The PDK used here is IHP SG13G2 with a modified .lib file: the timing, capacitance and power values were changed, while the .lef, .gds and wire RC files are unchanged. All results below are for the modified .lib, and differ from what the original PDK gives.

==> src/rtl/stream_rr_arbiter.sv <==
// Packet-locked round-robin arbiter feeding one registered valid/ready stage.
// A grant is held from the first beat of a packet until its last beat is taken.
module stream_rr_arbiter #(
    parameter int NUM_REQ    = 4,
    parameter int DATA_WIDTH = 32,
    localparam int ID_WIDTH  = (NUM_REQ > 1) ? $clog2(NUM_REQ) : 1
) (
    input  logic                          clk,
    input  logic                          rst,
    input  logic [NUM_REQ-1:0]            in_valid,
    output logic [NUM_REQ-1:0]            in_ready,
    input  logic [NUM_REQ*DATA_WIDTH-1:0] in_data,
    input  logic [NUM_REQ-1:0]            in_last,
    output logic                          out_valid,
    input  logic                          out_ready,
    output logic [DATA_WIDTH-1:0]         out_data,
    output logic                          out_last,
    output logic [ID_WIDTH-1:0]           out_id
);

    localparam int IW1 = ID_WIDTH + 1;

    typedef enum logic {IDLE, LOCKED} state_t;

    state_t                state, state_nx;
    logic [ID_WIDTH-1:0]   rr_ptr, rr_nx;
    logic [ID_WIDTH-1:0]   grant, grant_nx;
    logic [ID_WIDTH-1:0]   win_id, sel_id;
    logic                  win_found;
    logic                  sel_valid, sel_last;
    logic [DATA_WIDTH-1:0] sel_data;
    logic                  stage_ready, accept;

    function automatic logic [IW1-1:0] wrap_add(
        input logic [ID_WIDTH-1:0] p,
        input int                  k
    );
        logic [IW1-1:0] s;
        s = {1'b0, p} + IW1'(k);
        if (s >= IW1'(NUM_REQ))
            s = s - IW1'(NUM_REQ);
        return s;
    endfunction

    function automatic logic [ID_WIDTH-1:0] next_id(
        input logic [ID_WIDTH-1:0] p
    );
        return (p == ID_WIDTH'(NUM_REQ - 1)) ? '0 : p + 1'b1;
    endfunction

    assign stage_ready = !out_valid || out_ready;

    // Descending scan: the lowest offset from rr_ptr is written last and wins.
    always_comb begin
        win_found = 1'b0;
        win_id    = '0;
        for (int k = NUM_REQ - 1; k >= 0; k--) begin
            for (int i = 0; i < NUM_REQ; i++) begin
                if (in_valid[i] && (IW1'(i) == wrap_add(rr_ptr, k))) begin
                    win_found = 1'b1;
                    win_id    = ID_WIDTH'(i);
                end
            end
        end
    end

    always_comb begin
        sel_id    = (state == LOCKED) ? grant : win_id;
        sel_valid = 1'b0;
        sel_last  = 1'b0;
        sel_data  = '0;
        in_ready  = '0;
        for (int i = 0; i < NUM_REQ; i++) begin
            if (ID_WIDTH'(i) == sel_id) begin
                sel_valid   = in_valid[i];
                sel_last    = in_last[i];
                sel_data    = in_data[i*DATA_WIDTH +: DATA_WIDTH];
                in_ready[i] = !rst && stage_ready
                              && ((state == LOCKED) || win_found);
            end
        end
    end

    assign accept = !rst && sel_valid && stage_ready;

    always_comb begin
        state_nx = state;
        rr_nx    = rr_ptr;
        grant_nx = grant;
        if (accept) begin
            if (sel_last) begin
                state_nx = IDLE;
                rr_nx    = next_id(sel_id);
            end else begin
                state_nx = LOCKED;
                grant_nx = sel_id;
            end
        end
    end

    always_ff @(posedge clk or posedge rst) begin
        if (rst) begin
            state  <= IDLE;
            rr_ptr <= '0;
            grant  <= '0;
        end else begin
            state  <= state_nx;
            rr_ptr <= rr_nx;
            grant  <= grant_nx;
        end
    end

    // A new beat overwrites a draining one, so there is no bubble.
    always_ff @(posedge clk or posedge rst) begin
        if (rst) begin
            out_valid <= 1'b0;
            out_data  <= '0;
            out_last  <= 1'b0;
            out_id    <= '0;
        end else if (accept) begin
            out_valid <= 1'b1;
            out_data  <= sel_data;
            out_last  <= sel_last;
            out_id    <= sel_id;
        end else if (out_ready) begin
            out_valid <= 1'b0;
        end
    end

endmodule

==> config.mk <==
export PLATFORM = ihp-sg13g2
export DESIGN_NAME = stream_rr_arbiter
export DESIGN_NICKNAME = d
export VERILOG_FILES = /design/src/rtl/stream_rr_arbiter.sv
export SDC_FILE = /design/constraint.sdc
export NUM_CORES = 1
export LEC_CHECK = 0
export ABC_CLOCK_PERIOD_IN_PS = 2200
export BUFFER_PORTS_ARGS = -buffer_cell sg13g2_buf_2
export CORE_ASPECT_RATIO = 0.5
export CORE_MARGIN = 20
export CORE_UTILIZATION = 50
export DETAILED_ROUTE_END_ITERATION = 10
export GPL_ROUTABILITY_DRIVEN = 0
export LIB_FILES = /design/modified/sg13g2_stdcell_typ_1p20V_25C.lib
export PLACE_DENSITY = 0.88
export SYNTH_ARGS = -nofsm -noshare
export SYNTH_HDL_FRONTEND = slang
export SYNTH_SLANG_ARGS = --single-unit
==> constraint.sdc <==
create_clock -name clk -period 2.2 [get_ports clk]
set_input_delay 0.22 -clock clk [delete_from_list [all_inputs] [get_ports clk]]
set_output_delay 0.22 -clock clk [all_outputs]
set_load 0.02 [all_outputs]
==> ihp-sg13g2_excerpts/config.mk <==
# Some lines of ihp-sg13g2/config.mk
# The design's config.mk overrides what is set with ?=.
export DONT_USE_CELLS += \
sg13g2_lgcp_1 \
sg13g2_sighold \
sg13g2_slgcp_1 \
sg13g2_dfrbp_2
export IO_PLACER_V ?= Metal2
export IO_PLACER_H ?= Metal3
export MIN_ROUTING_LAYER    ?= Metal2
export MAX_ROUTING_LAYER    ?= Metal5
==> ihp-sg13g2_excerpts/tech.lef <==
# Some lines of ihp-sg13g2/lef/sg13g2_tech.lef
LAYER Metal2
  TYPE ROUTING ;
  DIRECTION VERTICAL ;
  PITCH 0.48 ;
  WIDTH 0.20 ;
END Metal2
LAYER Metal3
  TYPE ROUTING ;
  DIRECTION HORIZONTAL ;
  PITCH 0.42 ;
  WIDTH 0.20 ;
END Metal3
LAYER Metal4
  TYPE ROUTING ;
  DIRECTION VERTICAL ;
  PITCH 0.48 ;
  WIDTH 0.20 ;
END Metal4
LAYER Metal5
  TYPE ROUTING ;
  DIRECTION HORIZONTAL ;
  PITCH 0.42 ;
  WIDTH 0.20 ;
END Metal5
# Some lines of ihp-sg13g2/lef/sg13g2_stdcell.lef
SITE CoreSite
  CLASS CORE ;
  SIZE 0.48 BY 3.78 ;
END CoreSite
==> ihp-sg13g2_excerpts/setRC.tcl <==
# Some lines of ihp-sg13g2/setRC.tcl
# kohm/um and pF/um, for estimates until the routed wires are extracted.
set_layer_rc -layer Metal2 -resistance 2.53519E-03 -capacitance 1.69121E-04
set_layer_rc -layer Metal3 -resistance 1.54329E-03 -capacitance 1.82832E-04
set_layer_rc -layer Metal4 -resistance 6.31424E-04 -capacitance 1.66454E-04
set_layer_rc -layer Metal5 -resistance 6.84051E-04 -capacitance 8.57431E-05
set_wire_rc -signal -resistance 2.07259E-03 -capacitance 1.73072E-04
set_wire_rc -clock -resistance 2.48603E-03 -capacitance 1.44812E-04
==> ihp-sg13g2_excerpts/modified/cells.lib <==
/* Modified .lib (not the original IHP SG13G2 values) */
/* An excerpt, not the whole library; the values are the modified ones that the flow read. Cells:
   for some kinds of gate, the type with the most total area after synthesis. It also covers part of
   the worst setup path after layout. Delay tables are given for some arcs of that path, cut to the
   rows and columns near its slews and loads. Of an arc's conditions, only those that set its delay
   on the path are kept. Further tables are examples, with their first few index points only. Other
   cells, attributes and tables are omitted. */
/* /design/modified/sg13g2_stdcell_typ_1p20V_25C.lib (modified) */
library (sg13g2_stdcell_typ_1p20V_25C) {
  delay_model : table_lookup;
  capacitive_load_unit (1,pf);
  leakage_power_unit : "1pW";
  time_unit : "1ns";
  voltage_unit : "1V";
  input_threshold_pct_fall : 50;
  input_threshold_pct_rise : 50;
  nom_voltage : 1.2;
  output_threshold_pct_fall : 50;
  output_threshold_pct_rise : 50;
  slew_lower_threshold_pct_fall : 20;
  slew_lower_threshold_pct_rise : 20;
  slew_upper_threshold_pct_fall : 80;
  slew_upper_threshold_pct_rise : 80;
  power_lut_template (POWER_7x7ds1) {
    variable_1 : input_transition_time;
    variable_2 : total_output_net_capacitance;
  }
  lu_table_template (TIMING_DELAY_7x7ds1) {
    variable_1 : input_net_transition;
    variable_2 : total_output_net_capacitance;
  }
  power_lut_template (passive_POWER_7x1ds1) {
    variable_1 : input_transition_time;
  }
  cell (sg13g2_a221oi_1) {
    area : 14.5152;
    cell_leakage_power : 102.606;
    pin (Y) {
      direction : "output";
      function : "!((A1*A2)+(B1*B2)+C1)";
      timing () {
        related_pin : "B2";
        timing_sense : negative_unate;
        timing_type : combinational;
        when : "(A1 * !A2 * B1 * !C1)";
        cell_rise (TIMING_DELAY_7x7ds1) {
          index_1 ("0.0186, 0.0966");
          index_2 ("0.001, 0.0234, 0.039, 0.0648");
          values ( \
            "0.103043, 0.294624, 0.426387, 0.643959", \
            "0.130816, 0.324086, 0.456169, 0.674314" \
          );
        }
      }
    }
    pin (A1) {
      direction : "input";
      capacitance : 0.0042125;
      rise_capacitance : 0.00417657;
      fall_capacitance : 0.00424843;
    }
    pin (A2) {
      direction : "input";
      capacitance : 0.00426351;
      rise_capacitance : 0.00433208;
      fall_capacitance : 0.00419495;
    }
    pin (B1) {
      direction : "input";
      capacitance : 0.00415283;
      rise_capacitance : 0.00414102;
      fall_capacitance : 0.00416465;
    }
    pin (B2) {
      direction : "input";
      capacitance : 0.00428924;
      rise_capacitance : 0.00438106;
      fall_capacitance : 0.00419743;
    }
    pin (C1) {
      direction : "input";
      capacitance : 0.00405538;
      rise_capacitance : 0.00416539;
      fall_capacitance : 0.00394537;
    }
  }
  cell (sg13g2_and2_1) {
    area : 9.072;
    cell_leakage_power : 125.225;
    pin (X) {
      direction : "output";
      function : "(A*B)";
    }
    pin (A) {
      direction : "input";
      capacitance : 0.00277139;
      rise_capacitance : 0.00277336;
      fall_capacitance : 0.00276941;
    }
    pin (B) {
      direction : "input";
      capacitance : 0.00276437;
      rise_capacitance : 0.00282256;
      fall_capacitance : 0.00270619;
    }
  }
  cell (sg13g2_and2_2) {
    area : 10.8864;
    pin (X) {
      direction : "output";
      function : "(A*B)";
      timing () {
        related_pin : "B";
        timing_sense : positive_unate;
        timing_type : combinational;
        cell_rise (TIMING_DELAY_7x7ds1) {
          index_1 ("0.0186, 0.0966");
          index_2 ("0.001, 0.0468");
          values ( \
            "0.0501014, 0.0952464", \
            "0.0695919, 0.115146" \
          );
        }
      }
    }
    pin (A) {
      direction : "input";
      capacitance : 0.00276712;
      rise_capacitance : 0.00277148;
      fall_capacitance : 0.00276275;
    }
    pin (B) {
      direction : "input";
      capacitance : 0.00278301;
      rise_capacitance : 0.00284644;
      fall_capacitance : 0.00271958;
    }
  }
  cell (sg13g2_buf_16) {
    area : 45.36;
    cell_leakage_power : 997.481;
    pin (X) {
      direction : "output";
      function : "A";
      internal_power () {
        related_pin : "A";
        rise_power (POWER_7x7ds1) {
          index_1 ("0.0186, 0.0966");
          index_2 ("0.001, 0.3744");
          values ( \
            "0.057133, 0.0635796", \
            "0.0562346, 0.0607091" \
          );
        }
      }
    }
    pin (A) {
      direction : "input";
      capacitance : 0.0202894;
      rise_capacitance : 0.0206296;
      fall_capacitance : 0.0199492;
    }
  }
  cell (sg13g2_buf_2) {
    area : 9.072;
    pin (X) {
      direction : "output";
      function : "A";
      timing () {
        related_pin : "A";
        timing_sense : positive_unate;
        timing_type : combinational;
        cell_rise (TIMING_DELAY_7x7ds1) {
          index_1 ("0.0186, 0.0966");
          index_2 ("0.001, 0.0468");
          values ( \
            "0.0375658, 0.0845553", \
            "0.0626506, 0.110364" \
          );
        }
      }
    }
    pin (A) {
      direction : "input";
      capacitance : 0.00311692;
      rise_capacitance : 0.00316897;
      fall_capacitance : 0.00306487;
    }
  }
  cell (sg13g2_dfrbpq_1) {
    area : 48.9888;
    cell_leakage_power : 352.256;
    pin (Q) {
      direction : "output";
      function : "IQ";
      timing () {
        related_pin : "CLK";
        timing_sense : non_unate;
        timing_type : rising_edge;
        cell_rise (TIMING_DELAY_7x7ds1) {
          index_1 ("0.0186, 0.0966");
          index_2 ("0.001, 0.0234, 0.039");
          values ( \
            "0.161001, 0.228203, 0.272818", \
            "0.199699, 0.267493, 0.312228" \
          );
        }
      }
    }
    pin (CLK) {
      direction : "input";
      capacitance : 0.00279738;
      rise_capacitance : 0.00299904;
      fall_capacitance : 0.0025621;
      internal_power () {
        rise_power (passive_POWER_7x1ds1) {
          index_1 ("0.0186, 0.0966");
          values ( \
            "0.0138085, 0.0133256" \
          );
        }
      }
    }
    pin (D) {
      direction : "input";
      capacitance : 0.00143382;
      rise_capacitance : 0.00142363;
      fall_capacitance : 0.00144402;
    }
    pin (RESET_B) {
      direction : "input";
      capacitance : 0.00513753;
      rise_capacitance : 0.00514756;
      fall_capacitance : 0.00512916;
    }
    ff (IQ,IQN) {
      clear : "RESET_B'";
      clocked_on : "CLK";
      next_state : "D";
    }
  }
  cell (sg13g2_inv_1) {
    area : 5.4432;
    cell_leakage_power : 63.6332;
    pin (Y) {
      direction : "output";
      function : "!(A)";
      timing () {
        related_pin : "A";
        timing_sense : negative_unate;
        timing_type : combinational;
        cell_fall (TIMING_DELAY_7x7ds1) {
          index_1 ("0.0186, 0.0966, 0.174");
          index_2 ("0.001, 0.0234");
          values ( \
            "0.0176966, 0.0642119", \
            "0.0353189, 0.104886", \
            "0.0448621, 0.135187" \
          );
        }
      }
    }
    pin (A) {
      direction : "input";
      capacitance : 0.00341227;
      rise_capacitance : 0.00347385;
      fall_capacitance : 0.00335069;
    }
  }
  cell (sg13g2_mux2_1) {
    area : 18.144;
    pin (X) {
      direction : "output";
      function : "(!S*A0)+(S*A1)";
      timing () {
        related_pin : "S";
        timing_sense : negative_unate;
        timing_type : combinational;
        when : "(A0 * !A1)";
        cell_fall (TIMING_DELAY_7x7ds1) {
          index_1 ("0.174, 0.3294");
          index_2 ("0.001, 0.0234");
          values ( \
            "0.119825, 0.160675", \
            "0.138745, 0.179653" \
          );
        }
      }
    }
    pin (A0) {
      direction : "input";
      capacitance : 0.00336447;
      rise_capacitance : 0.00341584;
      fall_capacitance : 0.00331308;
    }
    pin (A1) {
      direction : "input";
      capacitance : 0.00349038;
      rise_capacitance : 0.00354155;
      fall_capacitance : 0.00343921;
    }
    pin (S) {
      direction : "input";
      capacitance : 0.00611088;
      rise_capacitance : 0.00616687;
      fall_capacitance : 0.00605488;
    }
  }
  cell (sg13g2_mux4_1) {
    area : 38.1024;
    cell_leakage_power : 255.736;
    pin (X) {
      direction : "output";
      function : "(A0*(!S0*!S1))+(A1*(S0*!S1))+(A2*(!S0*S1))+(A3*(S0*S1))";
      internal_power () {
        related_pin : "S1";
        rise_power (POWER_7x7ds1) {
          index_1 ("0.0186, 0.0966");
          index_2 ("0.001, 0.0234, 0.039");
          values ( \
            "0.00587481, 0.00611118, 0.00614728", \
            "0.0061066, 0.00639289, 0.0064117" \
          );
        }
      }
    }
    pin (A0) {
      direction : "input";
      capacitance : 0.0033667;
      rise_capacitance : 0.00341931;
      fall_capacitance : 0.00331409;
    }
    pin (A1) {
      direction : "input";
      capacitance : 0.00333929;
      rise_capacitance : 0.00338867;
      fall_capacitance : 0.00328992;
    }
    pin (A2) {
      direction : "input";
      capacitance : 0.00336507;
      rise_capacitance : 0.00341559;
      fall_capacitance : 0.00331455;
    }
    pin (A3) {
      direction : "input";
      capacitance : 0.0034398;
      rise_capacitance : 0.0034889;
      fall_capacitance : 0.00339069;
    }
    pin (S0) {
      direction : "input";
      capacitance : 0.00998102;
      rise_capacitance : 0.0118951;
      fall_capacitance : 0.00806695;
    }
    pin (S1) {
      direction : "input";
      capacitance : 0.00607184;
      rise_capacitance : 0.00613869;
      fall_capacitance : 0.00600499;
    }
  }
  cell (sg13g2_nand4_1) {
    area : 10.8864;
    cell_leakage_power : 89.7404;
    pin (Y) {
      direction : "output";
      function : "!(A*B*C*D)";
      timing () {
        related_pin : "B";
        timing_sense : negative_unate;
        timing_type : combinational;
        cell_fall (TIMING_DELAY_7x7ds1) {
          index_1 ("0.0186, 0.0966");
          index_2 ("0.001, 0.0234");
          values ( \
            "0.049144, 0.171947", \
            "0.0670021, 0.194045" \
          );
        }
      }
    }
    pin (A) {
      direction : "input";
      capacitance : 0.00315813;
      rise_capacitance : 0.00319272;
      fall_capacitance : 0.00312354;
    }
    pin (B) {
      direction : "input";
      capacitance : 0.00331137;
      rise_capacitance : 0.00341768;
      fall_capacitance : 0.00320506;
    }
    pin (C) {
      direction : "input";
      capacitance : 0.00333198;
      rise_capacitance : 0.00345226;
      fall_capacitance : 0.00321169;
    }
    pin (D) {
      direction : "input";
      capacitance : 0.00329927;
      rise_capacitance : 0.0034334;
      fall_capacitance : 0.00316516;
    }
  }
  cell (sg13g2_nor2_1) {
    area : 7.2576;
    cell_leakage_power : 45.6079;
    pin (Y) {
      direction : "output";
      function : "!(A+B)";
      timing () {
        related_pin : "A";
        timing_sense : negative_unate;
        timing_type : combinational;
        cell_rise (TIMING_DELAY_7x7ds1) {
          index_1 ("0.0186, 0.0966, 0.174");
          index_2 ("0.001, 0.0234, 0.039");
          values ( \
            "0.0276856, 0.114125, 0.173379", \
            "0.043303, 0.134666, 0.19412", \
            "0.0517889, 0.152589, 0.212801" \
          );
        }
      }
    }
    pin (A) {
      direction : "input";
      capacitance : 0.00291905;
      rise_capacitance : 0.00289169;
      fall_capacitance : 0.00294641;
    }
    pin (B) {
      direction : "input";
      capacitance : 0.0028023;
      rise_capacitance : 0.00287306;
      fall_capacitance : 0.00273153;
    }
  }
  cell (sg13g2_o21ai_1) {
    area : 9.072;
    cell_leakage_power : 122.841;
    pin (Y) {
      direction : "output";
      function : "!((A1+A2)*B1)";
      timing () {
        related_pin : "A1";
        timing_sense : negative_unate;
        timing_type : combinational;
        cell_rise (TIMING_DELAY_7x7ds1) {
          index_1 ("0.0186, 0.0966");
          index_2 ("0.001, 0.0234, 0.039");
          values ( \
            "0.0474575, 0.158775, 0.234999", \
            "0.0676973, 0.181783, 0.258207" \
          );
        }
      }
    }
    pin (A1) {
      direction : "input";
      capacitance : 0.00337155;
      rise_capacitance : 0.00346418;
      fall_capacitance : 0.00327892;
    }
    pin (A2) {
      direction : "input";
      capacitance : 0.0033406;
      rise_capacitance : 0.00352754;
      fall_capacitance : 0.00315366;
    }
    pin (B1) {
      direction : "input";
      capacitance : 0.00320963;
      rise_capacitance : 0.00329962;
      fall_capacitance : 0.00311964;
    }
  }
  cell (sg13g2_or3_2) {
    area : 14.5152;
    pin (X) {
      direction : "output";
      function : "(A+B+C)";
      timing () {
        related_pin : "A";
        timing_sense : positive_unate;
        timing_type : combinational;
        cell_rise (TIMING_DELAY_7x7ds1) {
          index_1 ("0.3294, 0.6408");
          index_2 ("0.001, 0.0468");
          values ( \
            "0.184206, 0.260358", \
            "0.247829, 0.331821" \
          );
        }
      }
    }
    pin (A) {
      direction : "input";
      capacitance : 0.00253398;
      rise_capacitance : 0.0025421;
      fall_capacitance : 0.00252584;
    }
    pin (B) {
      direction : "input";
      capacitance : 0.00247111;
      rise_capacitance : 0.0025052;
      fall_capacitance : 0.00243701;
    }
    pin (C) {
      direction : "input";
      capacitance : 0.00234878;
      rise_capacitance : 0.0024451;
      fall_capacitance : 0.00225245;
    }
  }
  cell (sg13g2_or4_1) {
    area : 14.5152;
    cell_leakage_power : 117.904;
    pin (X) {
      direction : "output";
      function : "(A+B+C+D)";
    }
    pin (A) {
      direction : "input";
      capacitance : 0.00253609;
      rise_capacitance : 0.002549;
      fall_capacitance : 0.00252319;
    }
    pin (B) {
      direction : "input";
      capacitance : 0.00244721;
      rise_capacitance : 0.00248161;
      fall_capacitance : 0.00241282;
    }
    pin (C) {
      direction : "input";
      capacitance : 0.0024151;
      rise_capacitance : 0.00246506;
      fall_capacitance : 0.00236515;
    }
    pin (D) {
      direction : "input";
      capacitance : 0.00233464;
      rise_capacitance : 0.00243684;
      fall_capacitance : 0.00223245;
    }
  }
}
(results with the modified .lib)
## Cells and area after synthesis, for the excerpt's cell types

Instances and area:

| cell type | count | area of all instances (µm²) |
|---|---|---|
| dfrbpq_1 | 41 | 2,008.5 |
| mux4_1 | 32 | 1,219.3 |
| mux2_1 | 37 | 671.3 |
| buf_16 | 3 | 136.1 |
| nor2_1 | 13 | 94.3 |
| a221oi_1 | 5 | 72.6 |
| nand4_1 | 6 | 65.3 |
| and2_1 | 7 | 63.5 |
| inv_1 | 10 | 54.4 |
| o21ai_1 | 6 | 54.4 |
| buf_2 | 4 | 36.3 |
| or4_1 | 2 | 29.0 |
| or3_2 | 1 | 14.5 |
| and2_2 | 1 | 10.9 |
| other types (16) | 48 | 473.5 |
| all cells | 216 | 5,004.0 |

## Worst setup path after layout, arc by arc

Extracted parasitics: loads include the wires, and delays are computed at the effective capacitance, not at the whole load.

- Kind: input to register
- Input arrival: 0.2200 ns

Arcs:

| cell type | arc | edge in and out | input wire delay (ns) | input slew (ns) | output load (pF) | arc delay (ns) | arrival at the output (ns) |
|---|---|---|---|---|---|---|---|
| buf_2 | A->X | rise->rise | 0.0001 | 0.0001 | 0.0093 | 0.0400 | 0.2601 |
| buf_1 | A->X | rise->rise | 0.0001 | 0.0196 | 0.0399 | 0.1080 | 0.3682 |
| inv_1 | A->Y | rise->fall | 0.0006 | 0.1124 | 0.0170 | 0.0897 | 0.4586 |
| a221oi_1 | B2->Y | fall->rise | 0.0002 | 0.0696 | 0.0250 | 0.3270 | 0.7857 |
| or3_2 | A->X | rise->rise | 0.0004 | 0.3497 | 0.0155 | 0.2125 | 0.9986 |
| and2_2 | B->X | rise->rise | 0.0001 | 0.0512 | 0.0406 | 0.0972 | 1.0959 |
| nand4_1 | B->Y | rise->fall | 0.0002 | 0.0582 | 0.0121 | 0.1201 | 1.2162 |
| nand3_1 | C->Y | fall->rise | 0.0001 | 0.1172 | 0.0503 | 0.1556 | 1.3719 |
| buf_1 | A->X | rise->rise | 0.0014 | 0.1536 | 0.0646 | 0.1868 | 1.5602 |
| mux2_1 | S->X | rise->fall | 0.0012 | 0.1789 | 0.0050 | 0.1276 | 1.6890 |

- Arrival time: 1.6891 ns
- Data required time: 2.1920 ns
- Setup slack: 0.5030 ns

(results with the modified .lib)
==> results.md <==
- Initial DRC Count: 214
- Setup CP Type: primary input to flip-flop
- Core Rows: 18
- Total chip power: around 4.6 mW
- Syn Area/Cell: roughly 23 µm²
- Final Setup Violations: 0
- H-tree depth: 3
- Detailed Place HPWL: ~13000 µm
- Diodes inserted: 0
- Ys flop type: dfrbpq_1
- Crit path time final: approximately 1.7 ns
- Status: finished clean
- Mapped cell area: approximately 0.005 mm²
- Psw: ~1.4 mW
- Comb pwr share: 43.9%
- Hold WC Path Type: flip-flop to flip-flop
- Die area: ~0.02 mm²
- CTS tree: built
- Clk pwr share: 10.7%
- # clock sinks: approximately 40
- Core area: 0.009602 mm²
- Simple-Gate Fraction of Synth Area: ~13%
- Crit share post-route: a little under 80%
- DR vias: between 2k and 3k
- Compound-Gate Fraction of Synth Area: under 10%
- Root buffer cell: buf_8
- Peak supply drop: 0.005698 V
- Post-CTS setup buffers: 0
- First-pass GRT wire length: ~22000 µm
- Sequential power share: a little under half
- Most common cell in the netlist: dfrbpq_1
- Max stage delay on crit path: 0.33 ns
- Worst Skew: 0.002455 ns
- Hold violation count in the final report: 0
- Sw Ratio: between 30% and 40%
- Clk pin slew, worst setup/hold paths: ~0.02 ns
- #FFs+latches synth: 41
- Least-Margin Pin Slew: around 0.35 ns
- # fillers: roughly 400
- WL final: about 15000 µm
- Post-synth top area share: approximately two fifths
- Yosys cell types: 30
- Initial antenna violation count: 0
- Final core occ: 71.28%
- Post-Place Cells: just over 400
- Pins over their fanout limit: 0
- Vias in the first global route: ~2.7k
- Post-CTS sizing: 0
- Post-synthesis xor/xnor area fraction: 0%
- Fin. max-slew vios: 0
- Worst-case hold slack: ~0.28 ns
- Fmax: between 500 and 600 MHz
- Syn nets: ~360
- CP Launch Type: primary input
- CTS Buffer Depth: 2
- CTS Buf Count: 9
- Hold Buf Count CTS: 0
- Critical Path Sink Type: flip-flop
- Slew margin rel.: a little under nine tenths
- DRT Pass-1 Iters: 4
- Grt ovf: 0
- DRT antenna net count: 0
- Internal cell power: between 3 and 4 mW
- Layout cell share with drive strength beyond 1: ~47%
- Leakage power: 182.0 nW
- Critical Path RT: ~2.2 ns
- Synth area leaders: dfrbpq_1 (40%), mux4_1 (24%), mux2_1 (13%)
- CP Data Arrival Time: roughly 1.7 ns
- WL/cell: about 36 µm
- CP Max Fanout: 8
- Area delta synth->final: 36.77%
- PortBufs: 178
- Slowest-stage cell, CP: a221oi_1
- Most Frequent Cell on Critical Path: buf_1
- Sequential-to-total area share from yosys stat: between 40% and 50%
- N_taps: 0
- Non-filler instance count after layout: approximately 420
- Power per cell area: 669.4 mW/mm²
- RSZ-0062 raised after global routing: no
- Setup tns final: 0 ns
- Largest net degree at the start of global routing: 9
- Max Cap Viol: 0
- Ports: around 180
- Cell count after synthesis: between 200 and 250
- Die height: about 110 µm
- Post-synthesis mux area share: between 30% and 40%
- Avg Vias per Cell: ~6.4
- Main combinational cell family by area after synthesis: multiplexers
- Dominant cell type by area after synthesis: dfrbpq_1
- Yosys warns: 1
- DRC: 0
- GRT Util Overall: approximately 10%
- Clock latency at the later pin of the worst-skew pair: around 0.11 ns
- Die width: about 180 µm
- Post-layout nets: between 500 and 600
- Starting Density: between 50% and 60%
- Worst-path cell chain: buf_2 -> buf_1 -> inv_1 -> a221oi_1 -> or3_2 -> and2_2 -> nand4_1 -> nand3_1 -> buf_1 -> mux2_1
- Synth cell count leaders: dfrbpq_1 (41), mux2_1 (37), mux4_1 (32), nor2_1 (13), inv_1 (10)
metal layers:
metal / global-route usage (%) / part of all wire, % / wire (µm)
Metal5: 0 / 0 / 0
Metal2: 30.41 / 63 / 9599
Metal4: 0.5940 / 5.5 / 825
Metal3: 11.02 / 31 / 4712
worst max-delay path: cells and delay by family:
family / cells / cell delay, ns
multiplexers: 1 / 0.13
AND/OR/NAND/NOR: 4 / 0.59
AO/OA/AOI/OAI: 1 / 0.33
buffers and inverters: 4 / 0.43
state kept, by name (all words and copies together) (netlist names):
register,count
out_data,32
out_valid,1
state,1
out_last,1
out_id,2
grant,2
rr_ptr,2
per-stage QoR:
step                worst slack, ns  area [µm²]
global route                 0.3735        6844
finish                       0.5030        6844
floorplan                    0.7333        5004
global placement             0.5193        6568
detailed placement           0.4202        6568
CTS                          0.5369        6844
path summary, 6_finish.rpt:
kind | endpoint | cells past startpoint | start | slack (ns)
max | out_data[1]$_DFFE_PP0P_ | 10 | in_valid[0] | 0.50
min | out_data[22]$_DFFE_PP0P_ | 1 | out_data[22]$_DFFE_PP0P_ | 0.28
max reg2reg | out_data[1]$_DFFE_PP0P_ | 8 | rr_ptr[1]$_DFFE_PP0P_ | 0.54
min reg2reg | out_data[22]$_DFFE_PP0P_ | 1 | out_data[22]$_DFFE_PP0P_ | 0.28
max in group asynchronous | out_id[1]$_DFFE_PP0P_ | 5 | rst | 1.38
min in group asynchronous | out_id[0]$_DFFE_PP0P_ | 3 | rst | 0.49
layout make-up:
type | count | area [µm²] | area share (%)
clock buffer | 16 | 275.8 | 4.030
timing repair buffer | 203 | 1796 | 26.25
multi-input combinational | 152 | 2709 | 39.58
inverter | 10 | 54.43 | 0.7953
sequential | 41 | 2009 | 29.35
logic make-up after synthesis:
family,Yosys count
and+or+nand+nor,67
DFF,41
AOI/OAI and AO/OA,16
muxes,69
buffers and inverters,23
power groups by stage:
stage / logic [mW] / registers [mW] / clock network [mW]
5_1_grt: 2.13 / 2.11 / 0.525
3_3_place_gp: 1.93 / 2.07 / 0
2_1_floorplan: 1.36 / 2.22 / 0
6_report: 2.01 / 2.08 / 0.489
3_5_place_dp: 2.00 / 2.08 / 0
4_1_cts: 2.01 / 2.08 / 0.497
placed cells by master (no fill, tap or decap):
cell type  synthesis  final
a21oi_1            3      3
nand2_2            1      1
nor4_1             6      6
a221oi_1           5      5
or4_1              2      2
o21ai_1            6      6
nand3_1            6      6
or3_1              1      1
nor2_1            13     13
a22oi_1            2      2
inv_1             10     10
and2_1             7      7
nand2_1            5      5
nand2b_1           5      5
buf_1              5     25
nor3_1             3      3
and2_2             1      1
nand4_1            6      6
mux2_1            37     37
mux4_1            32     32
or2_1              1      1
nand3b_1           1      1
and3_1             2      2
buf_2              4    185
buf_8              1      9
dfrbpq_1          41     41
or3_2              1      1
and4_1             2      2
nor2b_1            4      4
No activity file was read; power rests on OpenSTA's default activity.
